## src/rtl/arbiter_rr_if.sv

```systemverilog
// Handshake bundle between the round-robin arbiter, its four input FIFOs
// and its four output FIFOs.
interface arbiter_rr_if #(
    parameter int WORD_SIZE = 6
);
    logic [3:0]             fifo_empty_in;
    logic [4*WORD_SIZE-1:0] data_in;
    logic [3:0]             almost_full_in;
    logic [3:0]             pop;
    logic [3:0]             push;
    logic [WORD_SIZE-1:0]   data_out;
    logic                   idle;
    logic [7:0]             word_count;

    modport slave (
        input  fifo_empty_in,
        input  data_in,
        input  almost_full_in,
        output pop,
        output push,
        output data_out,
        output idle,
        output word_count
    );

    modport master (
        output fifo_empty_in,
        output data_in,
        output almost_full_in,
        input  pop,
        input  push,
        input  data_out,
        input  idle,
        input  word_count
    );
endinterface

```

## src/rtl/arbiter_rr.sv

```systemverilog
// Round-robin arbiter/router: pops one word per cycle from four input FIFOs
// and pushes it to the output FIFO selected by the word's destination field.
module arbiter_rr #(
    parameter int WORD_SIZE = 6,
    parameter int DEST_MSB  = WORD_SIZE - 1
) (
    input  logic        clk,
    input  logic        reset_L,
    arbiter_rr_if.slave bus
);

    function automatic logic [3:0] dec2(input logic [1:0] idx);
        logic [3:0] onehot;
        case (idx)
            2'd0:    onehot = 4'b0001;
            2'd1:    onehot = 4'b0010;
            2'd2:    onehot = 4'b0100;
            2'd3:    onehot = 4'b1000;
            default: onehot = 4'b0000;
        endcase
        return onehot;
    endfunction

    logic [3:0]           pop_r;
    logic [1:0]           last_r;
    logic                 valid1_r;
    logic [1:0]           sel1_r;
    logic [3:0]           push_r;
    logic [WORD_SIZE-1:0] data_out_r;
    logic [7:0]           word_count_r;
    logic                 idle_r;

    logic                 grant_s;
    logic [1:0]           grant_idx_s;
    logic [WORD_SIZE-1:0] word1_s;
    logic [1:0]           dest_s;

    assign grant_s = (bus.almost_full_in == 4'b0000) && (bus.fifo_empty_in != 4'b1111);

    // Cyclic scan from last_r+1; walking downwards lets the nearest candidate win.
    always_comb begin
        logic [1:0] cand;
        cand        = 2'd0;
        grant_idx_s = last_r;
        for (int k = 4; k >= 1; k--) begin
            cand        = last_r + 2'(k);
            grant_idx_s = bus.fifo_empty_in[cand] ? grant_idx_s : cand;
        end
    end

    // Word selection: the granted FIFO presents its word one cycle after pop.
    always_comb begin
        word1_s = {WORD_SIZE{1'b0}};
        case (sel1_r)
            2'd0:    word1_s = bus.data_in[0*WORD_SIZE +: WORD_SIZE];
            2'd1:    word1_s = bus.data_in[1*WORD_SIZE +: WORD_SIZE];
            2'd2:    word1_s = bus.data_in[2*WORD_SIZE +: WORD_SIZE];
            2'd3:    word1_s = bus.data_in[3*WORD_SIZE +: WORD_SIZE];
            default: word1_s = {WORD_SIZE{1'b0}};
        endcase
    end

    assign dest_s = word1_s[DEST_MSB -: 2];

    // Stage 0: registered grant and round-robin pointer.
    always_ff @(posedge clk or negedge reset_L) begin
        if (!reset_L) begin
            pop_r  <= 4'b0000;
            last_r <= 2'd3;
        end else if (grant_s) begin
            pop_r  <= dec2(grant_idx_s);
            last_r <= grant_idx_s;
        end else begin
            pop_r  <= 4'b0000;
        end
    end

    // Stage 1: valid bit and source index; last_r names the queue popped this cycle.
    always_ff @(posedge clk or negedge reset_L) begin
        if (!reset_L) begin
            valid1_r <= 1'b0;
            sel1_r   <= 2'd0;
        end else begin
            valid1_r <= |pop_r;
            sel1_r   <= last_r;
        end
    end

    // Stage 2: route to the destination FIFO; data_out holds when nothing is routed.
    always_ff @(posedge clk or negedge reset_L) begin
        if (!reset_L) begin
            push_r       <= 4'b0000;
            data_out_r   <= {WORD_SIZE{1'b0}};
            word_count_r <= 8'd0;
        end else if (valid1_r) begin
            push_r       <= dec2(dest_s);
            data_out_r   <= word1_s;
            word_count_r <= word_count_r + 8'd1;
        end else begin
            push_r       <= 4'b0000;
        end
    end

    // Idle flag: no pending input and an empty pipeline.
    always_ff @(posedge clk or negedge reset_L) begin
        if (!reset_L) begin
            idle_r <= 1'b1;
        end else begin
            idle_r <= (&bus.fifo_empty_in) && !valid1_r &&
                      (push_r == 4'b0000) && (pop_r == 4'b0000);
        end
    end

    assign bus.pop        = pop_r;
    assign bus.push       = push_r;
    assign bus.data_out   = data_out_r;
    assign bus.word_count = word_count_r;
    assign bus.idle       = idle_r;

endmodule

```

## src/flat_wrapper.sv

```systemverilog
// flat-port wrapper written by rule: the top's interface ports become plain ports
module arbiter_rr_flat 
#(
    parameter int WORD_SIZE = 6,
    parameter int DEST_MSB  = WORD_SIZE - 1
)
  (clk, reset_L, bus_fifo_empty_in, bus_data_in, bus_almost_full_in, bus_pop, bus_push, bus_data_out, bus_idle, bus_word_count);
  arbiter_rr_if #(.WORD_SIZE(WORD_SIZE)) bus_i ();
  input  logic clk;
  input  logic reset_L;
  input wire logic [$bits(bus_i.fifo_empty_in)-1:0] bus_fifo_empty_in;
  input wire logic [$bits(bus_i.data_in)-1:0] bus_data_in;
  input wire logic [$bits(bus_i.almost_full_in)-1:0] bus_almost_full_in;
  output wire logic [$bits(bus_i.pop)-1:0] bus_pop;
  output wire logic [$bits(bus_i.push)-1:0] bus_push;
  output wire logic [$bits(bus_i.data_out)-1:0] bus_data_out;
  output wire logic [$bits(bus_i.idle)-1:0] bus_idle;
  output wire logic [$bits(bus_i.word_count)-1:0] bus_word_count;
  assign bus_i.fifo_empty_in = bus_fifo_empty_in;
  assign bus_i.data_in = bus_data_in;
  assign bus_i.almost_full_in = bus_almost_full_in;
  assign bus_pop = bus_i.pop;
  assign bus_push = bus_i.push;
  assign bus_data_out = bus_i.data_out;
  assign bus_idle = bus_i.idle;
  assign bus_word_count = bus_i.word_count;
  arbiter_rr #(.WORD_SIZE(WORD_SIZE), .DEST_MSB(DEST_MSB)) u_core (.clk(clk), .reset_L(reset_L), .bus(bus_i));
endmodule
```

## config.mk

```make
export PLATFORM = asap7
export DESIGN_NAME = arbiter_rr_flat
export DESIGN_NICKNAME = d
export VERILOG_FILES = /design/src/rtl/arbiter_rr_if.sv /design/src/rtl/arbiter_rr.sv /design/src/flat_wrapper.sv
export SDC_FILE = /design/constraint.sdc
export NUM_CORES = 1
export LEC_CHECK = 0
export BUFFER_PORTS_ARGS = -buffer_cell BUFx2_ASAP7_75t_R
export CORE_MARGIN = 1
export CORE_UTILIZATION = 40
export CORNER = WC
export DETAILED_ROUTE_END_ITERATION = 8
export PLACE_DENSITY = 0.69
export SLEW_MARGIN = 10
export SYNTH_ARGS = -nofsm -noshare
export SYNTH_HDL_FRONTEND = slang
export SYNTH_SLANG_ARGS = --single-unit
```

## constraint.sdc

```tcl
# times in ps, capacitances in fF
create_clock -name clk -period 348 [get_ports clk]
set_input_delay 69.6 -clock clk [delete_from_list [all_inputs] [get_ports clk]]
set_output_delay 69.6 -clock clk [all_outputs]
set_load 0.5 [all_outputs]
```

==> results of run 1 <==
## final timing paths
check                      slack [ps]                                 end  cells after the start
setup reg to reg                  0.2        u_core.bus.push[3]$_DFF_PN0_                      5
max in group asynchronous         203        u_core.bus.push[3]$_DFF_PN0_                      3
setup / recovery                  0.2        u_core.bus.push[3]$_DFF_PN0_                      5
hold reg to reg                    90          u_core.sel1_r[0]$_DFF_PN0_                      1
min in group clk                   40           u_core.bus.idle$_DFF_PN1_                      3
hold / removal                     22  u_core.bus.data_out[1]$_DFFE_PN0P_                      2
## synth_stat cells (all sizes together)
| master | number |
|---|---|
| INV | 35 |
| DFFASRHQN | 28 |
| AND2 | 20 |
| AO21 | 16 |
| OR2 | 7 |
| AND4 | 5 |
| NOR2 | 5 |
| OR3 | 5 |
| XNOR2 | 5 |
| AO222 | 3 |
| OAI21 | 3 |
| AND3 | 2 |
| AO22 | 2 |
| AOI21 | 2 |
| BUF | 2 |
| NAND2 | 2 |
| OA211 | 2 |
| AO221 | 1 |
| AO32 | 1 |
| OR5 | 1 |
| TIEHI | 1 |
| XOR2 | 1 |
## what timing repair did
| item | in CTS | in global routing |
|---|---|---|
| pin swaps | 5 | 6 |
| setup buffers | 1 | 2 |
| endpoints found under the hold margin | 0 | 1 |
| hold buffers | 0 | 1 |
| setup endpoints to repair | 4 | 12 |
| resized for setup | 1 | 2 |
## layer usage
metal / global-route usage (%) / vias to the layer above / part of all wire (%)
M6: 0 / 0 / 0
M2: 11.3 / 792 / 37
M7: 0 / - / 0
M3: 12.2 / 76 / 48
M4: 2.38 / 39 / 6.6
M1: - / 644 / -
M5: 3.48 / 0 / 8.5
## sequential cells by signal, indices dropped and copies added (netlist names)
register and cells:
u_core.sel1_r 2, u_core.bus.idle 1, u_core.bus.word_count 8, u_core.last_r 2, u_core.bus.push 4, u_core.bus.data_out 6
u_core.valid1_r 1, u_core.bus.pop 4
## through the flow
stage,instance area (sq um),setup slack (ps),util [%],power [mW],hold WS (ps)
after floorplan,22.0,-11.4,-,0.170,26.8
after global placement,28.3,7.64,56.2,0.206,90.8
after detailed placement,28.3,3.62,56.2,0.207,93.1
after CTS,28.8,-3.88,57.1,0.242,0.834
after global routing,29.1,-7.62,57.6,0.255,23.1
final,29.1,0.158,57.6,0.243,22.3
## cell families (layout without fill, tap and decap cells)
family | count (synthesis) | after routing | synth area share [%]
other | 1 | 28 | 0.210
buffers and inverters | 37 | 110 | 8.06
DFF | 28 | 28 | 51.0
and+or+nand+nor | 47 | 47 | 20.3
xor gates and xnor gates | 6 | 6 | 4.77
AOI/OAI and AO/OA | 30 | 30 | 15.7
## power breakdown
part | internal (mW) | total, mW | switching, mW
Clock | 0.0146 | 0.0349 | 0.0203
Sequential | 0.0820 | 0.0913 | 0.00921
Combinational | 0.0675 | 0.117 | 0.0496
## cell type report
cell class              instances  area (sq um)  area share (%)
flip-flops and latches         28          10.6            36.5
tie cells                      28          1.22            4.21
inverters                      35          1.53            5.27
clock buffers                   4         0.394            1.35
multi-input cells              83          8.49            29.2
repair buffers                 71          5.29            18.2
well taps                      52          1.52            5.22
## layout by cell type (no fill, tap or decap)
master	instances
OAI21x1_ASAP7_75t_R	3
TIEHIx1_ASAP7_75t_R	28
AO221x1_ASAP7_75t_R	1
XOR2x2_ASAP7_75t_R	1
AOI21x1_ASAP7_75t_R	2
AO21x2_ASAP7_75t_R	1
OR2x2_ASAP7_75t_R	7
XNOR2x2_ASAP7_75t_R	3
AO21x1_ASAP7_75t_R	15
OR3x1_ASAP7_75t_R	5
XNOR2x1_ASAP7_75t_R	2
BUFx8_ASAP7_75t_R	1
BUFx3_ASAP7_75t_R	3
OR5x1_ASAP7_75t_R	1
NAND2x1_ASAP7_75t_R	2
AO32x1_ASAP7_75t_R	1
DFFASRHQNx1_ASAP7_75t_R	28
AND2x2_ASAP7_75t_R	20
NOR2x1_ASAP7_75t_R	5
AND4x1_ASAP7_75t_R	5
AND3x1_ASAP7_75t_R	2
INVx1_ASAP7_75t_R	35
AO22x1_ASAP7_75t_R	2
OA211x2_ASAP7_75t_R	2
BUFx2_ASAP7_75t_R	70
AO222x2_ASAP7_75t_R	3
BUFx6f_ASAP7_75t_R	1
==> key figures, run 1 <==
Yosys
  • Summed instance area of the synthesized netlist: 20.8 sq um
  • Post-synth cell types: 23
  • Instance count of the mapped netlist: 149
  • Mean instance size in the synthesized netlist: 0.140 sq um
  • Number of warnings printed during yosys synthesis: 1
  • Post-synthesis cell type with the largest combined area: DFFASRHQNx1_ASAP7_75t_R
  • Post-synthesis register bit count: 28
  • Cell types with the largest area share after synthesis: DFFASRHQNx1_ASAP7_75t_R 51%, AND2x2_ASAP7_75t_R 8.4%, INVx1_ASAP7_75t_R 7.4%
  • Sequential share of the synthesized area: 51.0%
  • Area share of the largest cell type after synthesis: about 50%

STA
  • Worst setup skew after layout: 9.17 ps
  • Final-report setup violation count: 0
  • Transition time at the pin with the least slew margin: approximately 150 ps
  • Worst relative slew slack: 54.3%
  • Final worst-path cycle share: around 100%
  • Setup repair after global routing missed its margin: true
  • Fmax: 2870 MHz
  • Final Critical Period: 348 ps
  • Sum Neg Setup Slack: 0 ps
  • Final slew viol count: 0
  • Hold violation count in the final report: 0

Final layout
  • Fraction of layout instances using a drive strength above 1: between 40 and 50%
  • Fillers: 268
  • Net count, final: 284
  • Number of standard cells in the final layout excluding fillers: 301
  • Synth-to-Final Area Change: 39.7%
  • Count of inserted antenna diode cells: 0

Routing
  • Wire length on M2: 138 um
  • First-pass detailed-route iteration total: 3
  • Routed length on M4: 25 um
  • Total wire length after detailed routing: 377 um
  • Detail Route M3 WL: around 180 um
  • Final routed wire length divided by cell count: about 1.3 um
  • Vias per std cell: 5.15
  • DRC errors left: 0
  • First DRT Iteration DRCs: 24
  • Count of vias placed by the detailed router: 1,551
  • Post-detailed-route count of antenna-violating nets: 0

Setup path
  • Maximum single-stage delay on the critical path: 129 ps
  • Critical path's top delay family: flip-flops
  • CP Cell Sequence: BUFx6f, OA211x2, AO21x1, NOR2x1, AND2x2
  • Worst setup path startpoint: u_core.sel1_r[0]$_DFF_PN0_
  • Launch point of the worst reg-to-reg path: u_core.sel1_r[0]$_DFF_PN0_
  • Sum of buffers and inverters on the critical path: 1
  • Kind of end point of the critical path: flip-flop
  • Maximum fanout along the worst path: 4
  • Crit-path slowest cell: DFFASRHQNx1_ASAP7_75t_R
  • Critical path startpoint category: flip-flop
  • Start-to-end type of the worst setup path: flip-flop to flip-flop
  • Endpoint arrival time on the critical path: between 300 and 400 ps
  • Data required time of the worst path: 396 ps

Floorplan
  • Die outline width: a little over 9 um
  • I/O Pins: 57
  • Number of placement rows: 26
  • Die area: 84.9 sq um
  • Effective utilization at floorplan: 41.3%
  • Die extent in y: 9.21 um
  • CORE AREA: 50.4 sq um

Power and ir drop
  • Static leakage: 301 nW
  • Highest ir drop seen on vdd: 2.04 mV
  • Total power divided by cell area: 8380 nW/um^2

Run
  • Number of maximum-capacitance constraint violations: 0

Clock network
  • CTS tree: done
  • Clock-pin slew on the worst setup and hold paths: around 69 ps
  • Clock latency reported for the late side of the worst-skew pair: 75 ps
  • Root Driver: BUFx2_ASAP7_75t_R
  • H-tree depth: 1
  • Number of CTS-inserted buffers: 3
  • Number of sinks driven by the clock tree: 28
  • Clk buf depth: 2

Global route
  • All-layer global routing usage: under 10%
  • Number of global-route vias before repair: 1,629
  • Total congestion overflow after global routing: 0
  • Wire length of the first global-routing pass: 666 um
  • Largest net degree at the start of global routing: 22

Placement
  • Buffers on Ports: 56
  • Placed wire-length estimate: 331 um
  • Inst Count DP: 293
  • RD Place Congestion: about 0.54

Outcome
  • Run status: completed

Worst hold path
  • Worst Hold Class: primary input to asynchronous set/reset pin
(Power assumes the default switching activity.)
==> run 2: changes to the inputs <==
ABC_AREA = 1   (was not set)
PLACE_DENSITY = 0.68   (was 0.69)
==> run 2 against run 1 <==
  * The flow now finishes with violations (negative setup slack)
  * Flip-flop and latch count unchanged
  * Combinational power increased by 150%
  * Global-route usage is 0.24 points higher
  * Total power increased by 73%
  * Sequential power grew 11%
  * Highest routed layer unchanged
  * First-iteration DRC count up 71%
  * Clock skew rose by 0.21 ps
  * Area after synthesis up 16%
  * Critical path depth grew 4
  * Non-clock buffer count is 27 higher
  * Clock-buffer cell count shrank 1
==> key figures, run 2 <==
Outcome
  • Run status: complete, but fails checks
  • Violated checks: negative setup slack

Routing
  • Vias per std cell: between 5 and 6
  • Count of vias placed by the detailed router: roughly 1,800
  • Final routed wire length divided by cell count: 1.34 um
  • DRC errors left: 0
  • First-pass detailed-route iteration total: 3
  • Post-detailed-route count of antenna-violating nets: 0
  • First DRT Iteration DRCs: 41
  • Total wire length after detailed routing: ~480 um

Clock network
  • Number of sinks driven by the clock tree: 28
  • Root Driver: BUFx2_ASAP7_75t_R
  • Hold-fix buffer count after cts: 0
  • Clock latency reported for the late side of the worst-skew pair: 78 ps
  • Clk buf depth: 2
  • H-tree depth: 1
  • CTS tree: done
  • Number of CTS-inserted buffers: 3
  • Clock-pin slew on the worst setup and hold paths: 76 ps

Setup path
  • Data required time of the worst path: 410 ps
  • Maximum fanout along the worst path: 5
  • Endpoint arrival time on the critical path: between 400 and 500 ps
  • Critical path startpoint category: flip-flop
  • Start-to-end type of the worst setup path: flip-flop to flip-flop
  • Maximum single-stage delay on the critical path: 116 ps
  • CP Cell Sequence: BUFx6f, XOR2x2, NAND2x1, NAND2x1, OAI21x1, BUFx3, NOR2x1, OAI21x1, NOR2x1
  • Crit-path slowest cell: DFFASRHQNx1_ASAP7_75t_R
  • Kind of end point of the critical path: flip-flop

Global route
  • Total congestion overflow after global routing: 0
  • Largest net degree at the start of global routing: 24
  • Number of global-route vias before repair: between 1,500 and 2,000
  • Wire length of the first global-routing pass: 780 um
  • All-layer global routing usage: 6.22%

Placement
  • RD Place Congestion: roughly 0.54
  • Worst slack, placed: -46.7 ps
  • Placed wire-length estimate: 397 um
  • Buffers on Ports: 56
  • Total cell area at the placement stage: approximately 33 sq um

Yosys
  • Instance count of the mapped netlist: 175
  • Compound-Gate Fraction of Synth Area: around 14%
  • Main combinational cell family by area after synthesis: simple AND/OR/NAND/NOR gates
  • Summed instance area of the synthesized netlist: about 24 sq um
  • Number of warnings printed during yosys synthesis: 1
  • Mean instance size in the synthesized netlist: about 0.14 sq um
  • Post-synthesis cell type with the largest combined area: DFFASRHQNx1_ASAP7_75t_R
  • Sequential share of the synthesized area: 43.9%
  • Post-synthesis register bit count: 28
  • Cell types with the largest area share after synthesis: DFFASRHQNx1_ASAP7_75t_R 44%, NOR2x1_ASAP7_75t_R 7.2%, XOR2x2_ASAP7_75t_R 6.6%
  • Area share of the largest cell type after synthesis: 43.9%
  • Fraction of registers with async set/reset: 100%
  • Top cell types by occurrence after synthesis: 34 x INVx1_ASAP7_75t_R, 28 x DFFASRHQNx1_ASAP7_75t_R, 20 x NOR2x1_ASAP7_75t_R
  • Most repeated cell in the gate-level netlist after synthesis: INVx1_ASAP7_75t_R
  • Fraction of the mapped netlist area in simple logic gates: between 20% and 30%
  • Main flop type after synthesis: DFFASRHQNx1_ASAP7_75t_R
  • Post-synth cell types: 27
  • XOR/XNOR Fraction of Synth Area: ~7.3%
  • Adder and majority cell fraction of the synthesized area: 0%

Floorplan
  • Die extent in y: about 9.8 um
  • I/O Pins: 57
  • Effective utilization at floorplan: between 40% and 50%
  • Die outline width: 9.77 um
  • Die area: 95.5 sq um
  • Number of placement rows: 28
  • CORE AREA: 58.4 sq um

Final layout
  • Net count, final: around 340
  • Fraction of layout instances using a drive strength above 1: 45.7%
  • Leading cell type in the layout, fill and taps excluded: BUFx2_ASAP7_75t_R
  • Utilization after layout: 59.5%
  • Synth-to-Final Area Change: 43.8%
  • Largest register FFs: 8
  • Count of inserted antenna diode cells: 0
  • Leading cell types in the layout, fill and taps excluded: 82 x BUFx2_ASAP7_75t_R, 32 x INVx1_ASAP7_75t_R, 28 x DFFASRHQNx1_ASAP7_75t_R, 28 x TIEHIx1_ASAP7_75t_R, 18 x NOR2x1_ASAP7_75t_R
  • Final standard cell area without fillers: 34.7 sq um

STA
  • Fmax: 2550 MHz
  • Final Critical Period: 393 ps
  • Worst relative slew slack: 48.6%
  • Final-report setup violation count: 9
  • Transition time at the pin with the least slew margin: 164 ps
  • Final hold slack: 4.00 ps
  • Worst setup skew after layout: about 9.4 ps
  • Setup repair after global routing missed its margin: true
  • Final worst-path cycle share: 113%
  • Hold violation count in the final report: 0
  • Final slew viol count: 0
  • Fin worst setup slack: -44.7 ps

Power and ir drop
  • Overall power of the completed layout: 0.421 mW
  • Static leakage: 369 nW
  • Highest ir drop seen on vdd: around 3.6 mV
  • Total power divided by cell area: 12,100 nW/um^2

Worst hold path
  • Worst Hold Class: primary input to asynchronous set/reset pin

Run
  • Number of maximum-capacitance constraint violations: 0
-- run 2: cell types whose count changed after synthesis, sizes merged, moves of 5 or more --
cell / before / now
NOR2: 5 / 20
NAND2: 2 / 14
AND2: 20 / 9
OR3: 5 / 0
AND3: 2 / 15
XOR2: 1 / 10
AO21: 16 / 3
OAI21: 3 / 12
OR2: 7 / 0
-- run 2: per-stage QoR --
stage                     instances  setup TNS, ps
after floorplan                 202           -321
after global placement          342           -228
after detailed placement        342           -267
after CTS                       351           -261
after global routing            356           -420
final                           356           -246
-- run 2: final timing paths --
kind	from	end	slack, ps	depth (start not counted)
setup / recovery	u_core.last_r[0]$_DFFE_PN1P_	u_core.bus.pop[0]$_DFF_PN0_	-45	9
hold / removal	reset_L	u_core.bus.word_count[3]$_DFFE_PN0P_	4	1
setup reg to reg	u_core.last_r[0]$_DFFE_PN1P_	u_core.bus.pop[0]$_DFF_PN0_	-45	9
hold reg to reg	u_core.bus.data_out[4]$_DFFE_PN0P_	u_core.bus.data_out[4]$_DFFE_PN0P_	80	1
max in group asynchronous	reset_L	u_core.bus.push[1]$_DFF_PN0_	235	2
min in group clk	bus_data_in[23]	u_core.bus.push[1]$_DFF_PN0_	37	3
-- run 2: final cells by class --
| class | instances | area (sq um) |
|---|---|---|
| Multi-Input combinational cell | 107 | 11.6 |
| Clock inverter | 1 | 0.0729 |
| Timing Repair Buffer | 98 | 7.71 |
| Sequential cell | 28 | 10.6 |
| Fill cell | 337 | 23.6 |
| Inverter | 35 | 1.60 |
| Clock buffer | 3 | 0.219 |
| Tie cell | 28 | 1.22 |
| Tap cell | 56 | 1.63 |
-- run 2: what timing repair did --
item                       4_1_cts  5_1_grt
setup endpoints to repair       10       18
gates resized for setup          4       11
pin swaps                        2        4
setup buffers                    5        4
cloned                           0        1
-- run 2: cells by family after synthesis --
family,after synthesis
compound gates,29
xor+xnor,11
buf+inv,39
flops,28
other cells,1
simple gates,67
-- run 2: critical path, delay by kind of cell (launching register included) --
family          cells  cell delay (ps)
flops               1              116
buf+inv             2               78
simple gates        4               72
xor+xnor            1               60
compound gates      2               49
-- run 2: per-layer routing --
layer	track usage, %	up-vias	routed length [um]
M6	0	0	0
M5	3.41	0	41
M2	12.6	949	172
M7	0	-	0
M3	12.8	79	232
M1	-	775	-
M4	1.63	38	30
-- run 2: power breakdown --
group	internal [mW]	total (mW)	switching, mW	leakage [nW]
clock network	0.00812	0.0307	0.0226	3.89
registers	0.0891	0.101	0.0121	58.1
logic	0.153	0.289	0.136	307
total	0.250	0.421	0.170	369
